$ cat config.mk
export PLATFORM = ihp-sg13g2
export DESIGN_NAME = ram_arbiter
export DESIGN_NICKNAME = d
export VERILOG_FILES = /design/src/rtl/ram_arbiter.sv
export SDC_FILE = /design/constraint.sdc
export NUM_CORES = 1
export LEC_CHECK = 0
export ABC_AREA = 1
export BUFFER_PORTS_ARGS = -buffer_cell sg13g2_buf_2
export CAP_MARGIN = 15
export CELL_PAD_IN_SITES_DETAIL_PLACEMENT = 2
export CELL_PAD_IN_SITES_GLOBAL_PLACEMENT = 2
export CORE_MARGIN = 35
export CORE_UTILIZATION = 30
export DETAILED_ROUTE_END_ITERATION = 12
export HOLD_SLACK_MARGIN = 0.15
export PLACE_DENSITY_LB_ADDON = 0.1
export SYNTH_ARGS = -nofsm -noshare
export SYNTH_HDL_FRONTEND = slang
export SYNTH_SLANG_ARGS = --single-unit
$ cat constraint.sdc
create_clock -name clk -period 1.54 [get_ports clk]
set_input_delay 0.231 -clock clk [delete_from_list [all_inputs] [get_ports clk]]
set_output_delay 0.231 -clock clk [all_outputs]
set_load 0.05 [all_outputs]
$ cat src/rtl/ram_arbiter.sv
// rtl/ram_arbiter.sv - round-robin arbiter/sequencer sharing one 256-word RAM between fetch and load/store ports
// Requests are latched on acceptance, the RAM is driven for one ACCESS cycle, and a response strobe follows in RESP.
module ram_arbiter #(
  parameter int ADDR_LIMIT_BIT = 10
) (
  input  logic        clk,
  input  logic        reset,
  input  logic        i_req,
  input  logic [31:0] i_addr,
  output logic        i_ready,
  output logic        i_rvalid,
  output logic [31:0] i_rdata,
  output logic        i_err,
  input  logic        d_req,
  input  logic        d_we,
  input  logic [31:0] d_addr,
  input  logic [31:0] d_wdata,
  output logic        d_ready,
  output logic        d_rvalid,
  output logic [31:0] d_rdata,
  output logic        d_err,
  output logic        ram_writeEnable,
  output logic        ram_readEnable,
  output logic [31:0] ram_address,
  output logic [31:0] ram_dataIn,
  input  logic [31:0] ram_dataOut
);

  typedef enum logic [1:0] {IDLE, ACCESS, RESP} state_t;

  localparam logic PORT_I = 1'b0;
  localparam logic PORT_D = 1'b1;

  state_t      state_q, state_d;
  logic        last_grant_q, last_grant_d;
  logic        port_q, port_d;
  logic        we_q, we_d;
  logic        err_q, err_d;
  logic [31:0] addr_q, addr_d;
  logic [31:0] wdata_q, wdata_d;
  logic [31:0] resp_q, resp_d;

  logic        can_accept;
  logic        pick_d;
  logic        pick_i;
  logic        accept;
  logic [31:0] req_addr;
  logic        req_err;
  logic        resp_valid;

  // On a tie the data port wins unless it was the one granted last.
  always_comb begin
    can_accept = (state_q != ACCESS);
    pick_d     = d_req & (~i_req | (last_grant_q == PORT_I));
    pick_i     = i_req & ~pick_d;
    d_ready    = can_accept & pick_d;
    i_ready    = can_accept & pick_i;
    accept     = i_ready | d_ready;
    req_addr   = d_ready ? d_addr : i_addr;
    req_err    = (req_addr[1:0] != 2'b00) || (req_addr[31:ADDR_LIMIT_BIT] != '0);
  end

  always_comb begin
    state_d      = state_q;
    last_grant_d = last_grant_q;
    port_d       = port_q;
    we_d         = we_q;
    err_d        = err_q;
    addr_d       = addr_q;
    wdata_d      = wdata_q;
    resp_d       = resp_q;

    case (state_q)
      IDLE:    if (accept) state_d = ACCESS;
      ACCESS: begin
        resp_d  = (we_q || err_q) ? 32'h0 : ram_dataOut;
        state_d = RESP;
      end
      RESP:    state_d = accept ? ACCESS : IDLE;
      default: state_d = IDLE;
    endcase

    if (accept) begin
      last_grant_d = d_ready;
      port_d       = d_ready;
      we_d         = d_ready & d_we;
      err_d        = req_err;
      addr_d       = req_addr;
      wdata_d      = d_ready ? d_wdata : 32'h0;
    end
  end

  always_ff @(posedge clk or negedge reset) begin
    if (!reset) begin
      state_q      <= IDLE;
      last_grant_q <= PORT_I;
      port_q       <= PORT_I;
      we_q         <= 1'b0;
      err_q        <= 1'b0;
      addr_q       <= 32'h0;
      wdata_q      <= 32'h0;
      resp_q       <= 32'h0;
    end else begin
      state_q      <= state_d;
      last_grant_q <= last_grant_d;
      port_q       <= port_d;
      we_q         <= we_d;
      err_q        <= err_d;
      addr_q       <= addr_d;
      wdata_q      <= wdata_d;
      resp_q       <= resp_d;
    end
  end

  // Enables are decoded from state so an asynchronous reset drops them at once.
  always_comb begin
    ram_address     = addr_q;
    ram_dataIn      = wdata_q;
    ram_readEnable  = (state_q == ACCESS) & ~we_q & ~err_q;
    ram_writeEnable = (state_q == ACCESS) & we_q & ~err_q;
    resp_valid      = (state_q == RESP);
    i_rvalid        = resp_valid & (port_q == PORT_I);
    d_rvalid        = resp_valid & (port_q == PORT_D);
    i_rdata         = i_rvalid ? resp_q : 32'h0;
    d_rdata         = d_rvalid ? resp_q : 32'h0;
    i_err           = i_rvalid & err_q;
    d_err           = d_rvalid & err_q;
  end

endmodule

==> flow_summary.toml <==
[sta]
fin_skew_ns = 0.00367
hold_viol = 0
max_slew.worst_pin.slew_ns = 0.256
setup_viol = 0
grt_setup_unrepaired = "yes"
period_needed_ns = 1.48
slew_viol_final = 0
setup_tns_ns = 0
fmax_mhz = 675
drv_fanout = 1
finalCritPeriodShare_pct = 96.2
slew_headroom_pct = 89.8

[synth]
ys_ff_latch = 101
synth_warnings = 1
synth.distinct_cells = 23
syn_area_per_cell_um2 = 15.2
synthTopCellsByArea = "dfrbpq_1 55%, nand2_1 9.8%, o21ai_1 8.2%"
yosys.area.top_type = "dfrbpq_1"
syn_inst = 594
syn_nets = 727
synth.top_cell.area_share_pct = 54.7
netlist_area_um2 = 9040
ys_seq_area_share_pct = 54.7

[die]
die_w_um = 244
io_pins = 269
die_area_um2 = 59300
nWellTaps = 0
row_count = 45
coreArea_um2 = 29500
initial_core_util_pct = 30.7
die_y_um = 244

[outcome]
status = "complete, but fails checks"
violations = "fanout limit"

[drt]
drc = 0
wl_per_cell_um = 36.5
antenna_left = 0
metal3_wirelength_um = 16100
dr.pass1.iters = 4
num_vias = 5350
dr_wl_metal4_um = 632
drt-metal2-wl_um = 19900
viasPerCell = 5.32
drt-total-wl_um = 36600
drt_iter0_markers = 234

[pwr]
p_total_mw = 11.4
powerDensity_nw_per_um2 = 821
p_leak_nw = 1060
netSwitchingPower_mw = 3.94
pwr-share-comb_pct = 35.3
irDropWorstVdd_uv = 9880
p_int_mw = 7.48
seq_power_share_pct = 43.8
clkPwrFrac_pct = 20.9
power_switching_share_pct = 34.5

[global_routing]
grt_antenna_before_repair = 0
gr-total-overflow = 0
grt_max_degree = 17
grt_pass1_vias = 6063
grt_pass1_wl_um = 51000
track_usage_pct = 8.00

[cts]
cts_tree = "done"
clock_sinks = 101
insertion_delay_ns = 0.30
cts_buffer_depth = 2
h-tree-depth = 4
clk_pin_slew_worst_paths_ns = 0.03
cts_root_buf = "buf_8"
cts_buffers = 17

[placed_design]
gp_congestion = 0.591
portBuffers = 268
placed_area_um2 = 11600
dp_hpwl_um = 29500
placed_cells = 902

[cells_and_area]
fin_area_um2 = 13900
fin_util_pct = 47.2
final_cell_mix = "262 x buf_2, 122 x nand2_1, 101 x dfrbpq_1"
area_growth_pct = 53.9
num_antenna_cells = 0
nets = 1129
final_common_cell = "buf_2"
layout.cells.non_filler = 1005
layout-drive-gt1-share_pct = 33.2

[critical_path]
start_kind = "flop"
worstPathArrival_ns = 1.25
path_class = "flop to output port"
cp-end-kind = "output port"
required_ns = 1.31
path_max_fanout = 8
worst-r2r-setup-slack_ns = 0.11

[worst_hold_path]
hold_class = "primary input to asynchronous set/reset pin"

[run]
cap_violations = 0
-- metal layers --
layer | part of all wire [%] | global-route usage [%] | up-vias
Metal1 | - | - | 2733
Metal3 | 44 | 12.5 | 66
Metal4 | 1.7 | 0 | 0
Metal2 | 54 | 20.3 | 2551
Metal5 | 0 | 0 | -
-- worst paths after layout --
path | end | start | cells past startpoint
worst min register to register | state_q[0]$_DFFE_PN0P_ | state_q[0]$_DFFE_PN0P_ | 1
min in group clk | ram_address[5]$_DFFE_PN0P_ | i_addr[5] | 3
worst max-delay path | i_rdata[3] | state_q[0]$_DFFE_PN0P_ | 7
worst max register to register | err_q$_DFFE_PN0P_ | port_q$_DFFE_PN0P_ | 10
max in group asynchronous | ram_address[24]$_DFFE_PN0P_ | reset | 3
worst min-delay path | ram_dataIn[15]$_DFFE_PN0P_ | reset | 1
-- layout make-up --
type,count,area [um2]
fillers,1946,15600
inverters,85,488
multi-input cells,373,3180
flip-flops and latches,101,4950
clock inverters,11,59.9
clock buffers,17,749
repair buffers,418,4490
-- cell usage after synthesis (all sizes together) --
master and count:
nand2 127, a21oi 4, dfrbpq 101, inv 85
a22oi 4, buf 35, nor2 92, nand2b 19
o21ai 82, nand3 17, mux2 8, nand3b 6
nor2b 2, nor3 12
-- power groups by stage --
stage          clock [mW]  sequential (mW)  combinational, mW
2_1_floorplan           0             6.24               1.24
3_3_place_gp            0             5.01               3.83
3_5_place_dp            0             5.03               3.91
4_1_cts              2.42             5.01               4.05
5_1_grt              2.53             5.07               4.34
6_report             2.39             5.00               4.03
-- cells by family (layout without fill, tap and decap cells) --
logic type             after synthesis  count (layout)  share of synthesized area [%]
and+or+nand+nor                    275             275                           24.0
buffers and inverters              120             531                           10.5
DFF                                101             101                           54.7
AOI/OAI and AO/OA                   90              90                           9.11
muxes                                8               8                           1.61
-- state kept, by name, summed over array words and instances (netlist names) --
register     count
err_q            1
port_q           1
ram_address     32
ram_dataIn      32
resp_q          32
state_q          2
we_q             1
-- critical path, stage by stage, from the launching register on --
cell and delay [ns]:
dfrbpq_1 0.19, nand2b_2 0.13, nor2_2 0.12, inv_4 0.06, buf_4 0.10, buf_2 0.12, nor2_1 0.09, buf_4 0.15
-- per-stage QoR --
step           hold WS, ns  worst slack (ns)
6_report             0.175            0.0581
5_1_grt              0.157           -0.0406
4_1_cts              0.153           0.00129
3_5_place_dp         0.275           0.00953
3_3_place_gp         0.275            0.0684
2_1_floorplan        0.254           0.00387
-- timing repair --
action | in CTS | in global routing
pin swaps | 0 | 1
endpoints found under the hold margin | 73 | 0
setup buffers | 1 | 1
setup endpoints to repair | 37 | 59
hold buffers | 73 | 0
gates resized for setup | 6 | 45
Power figures use the tool's default switching activity.
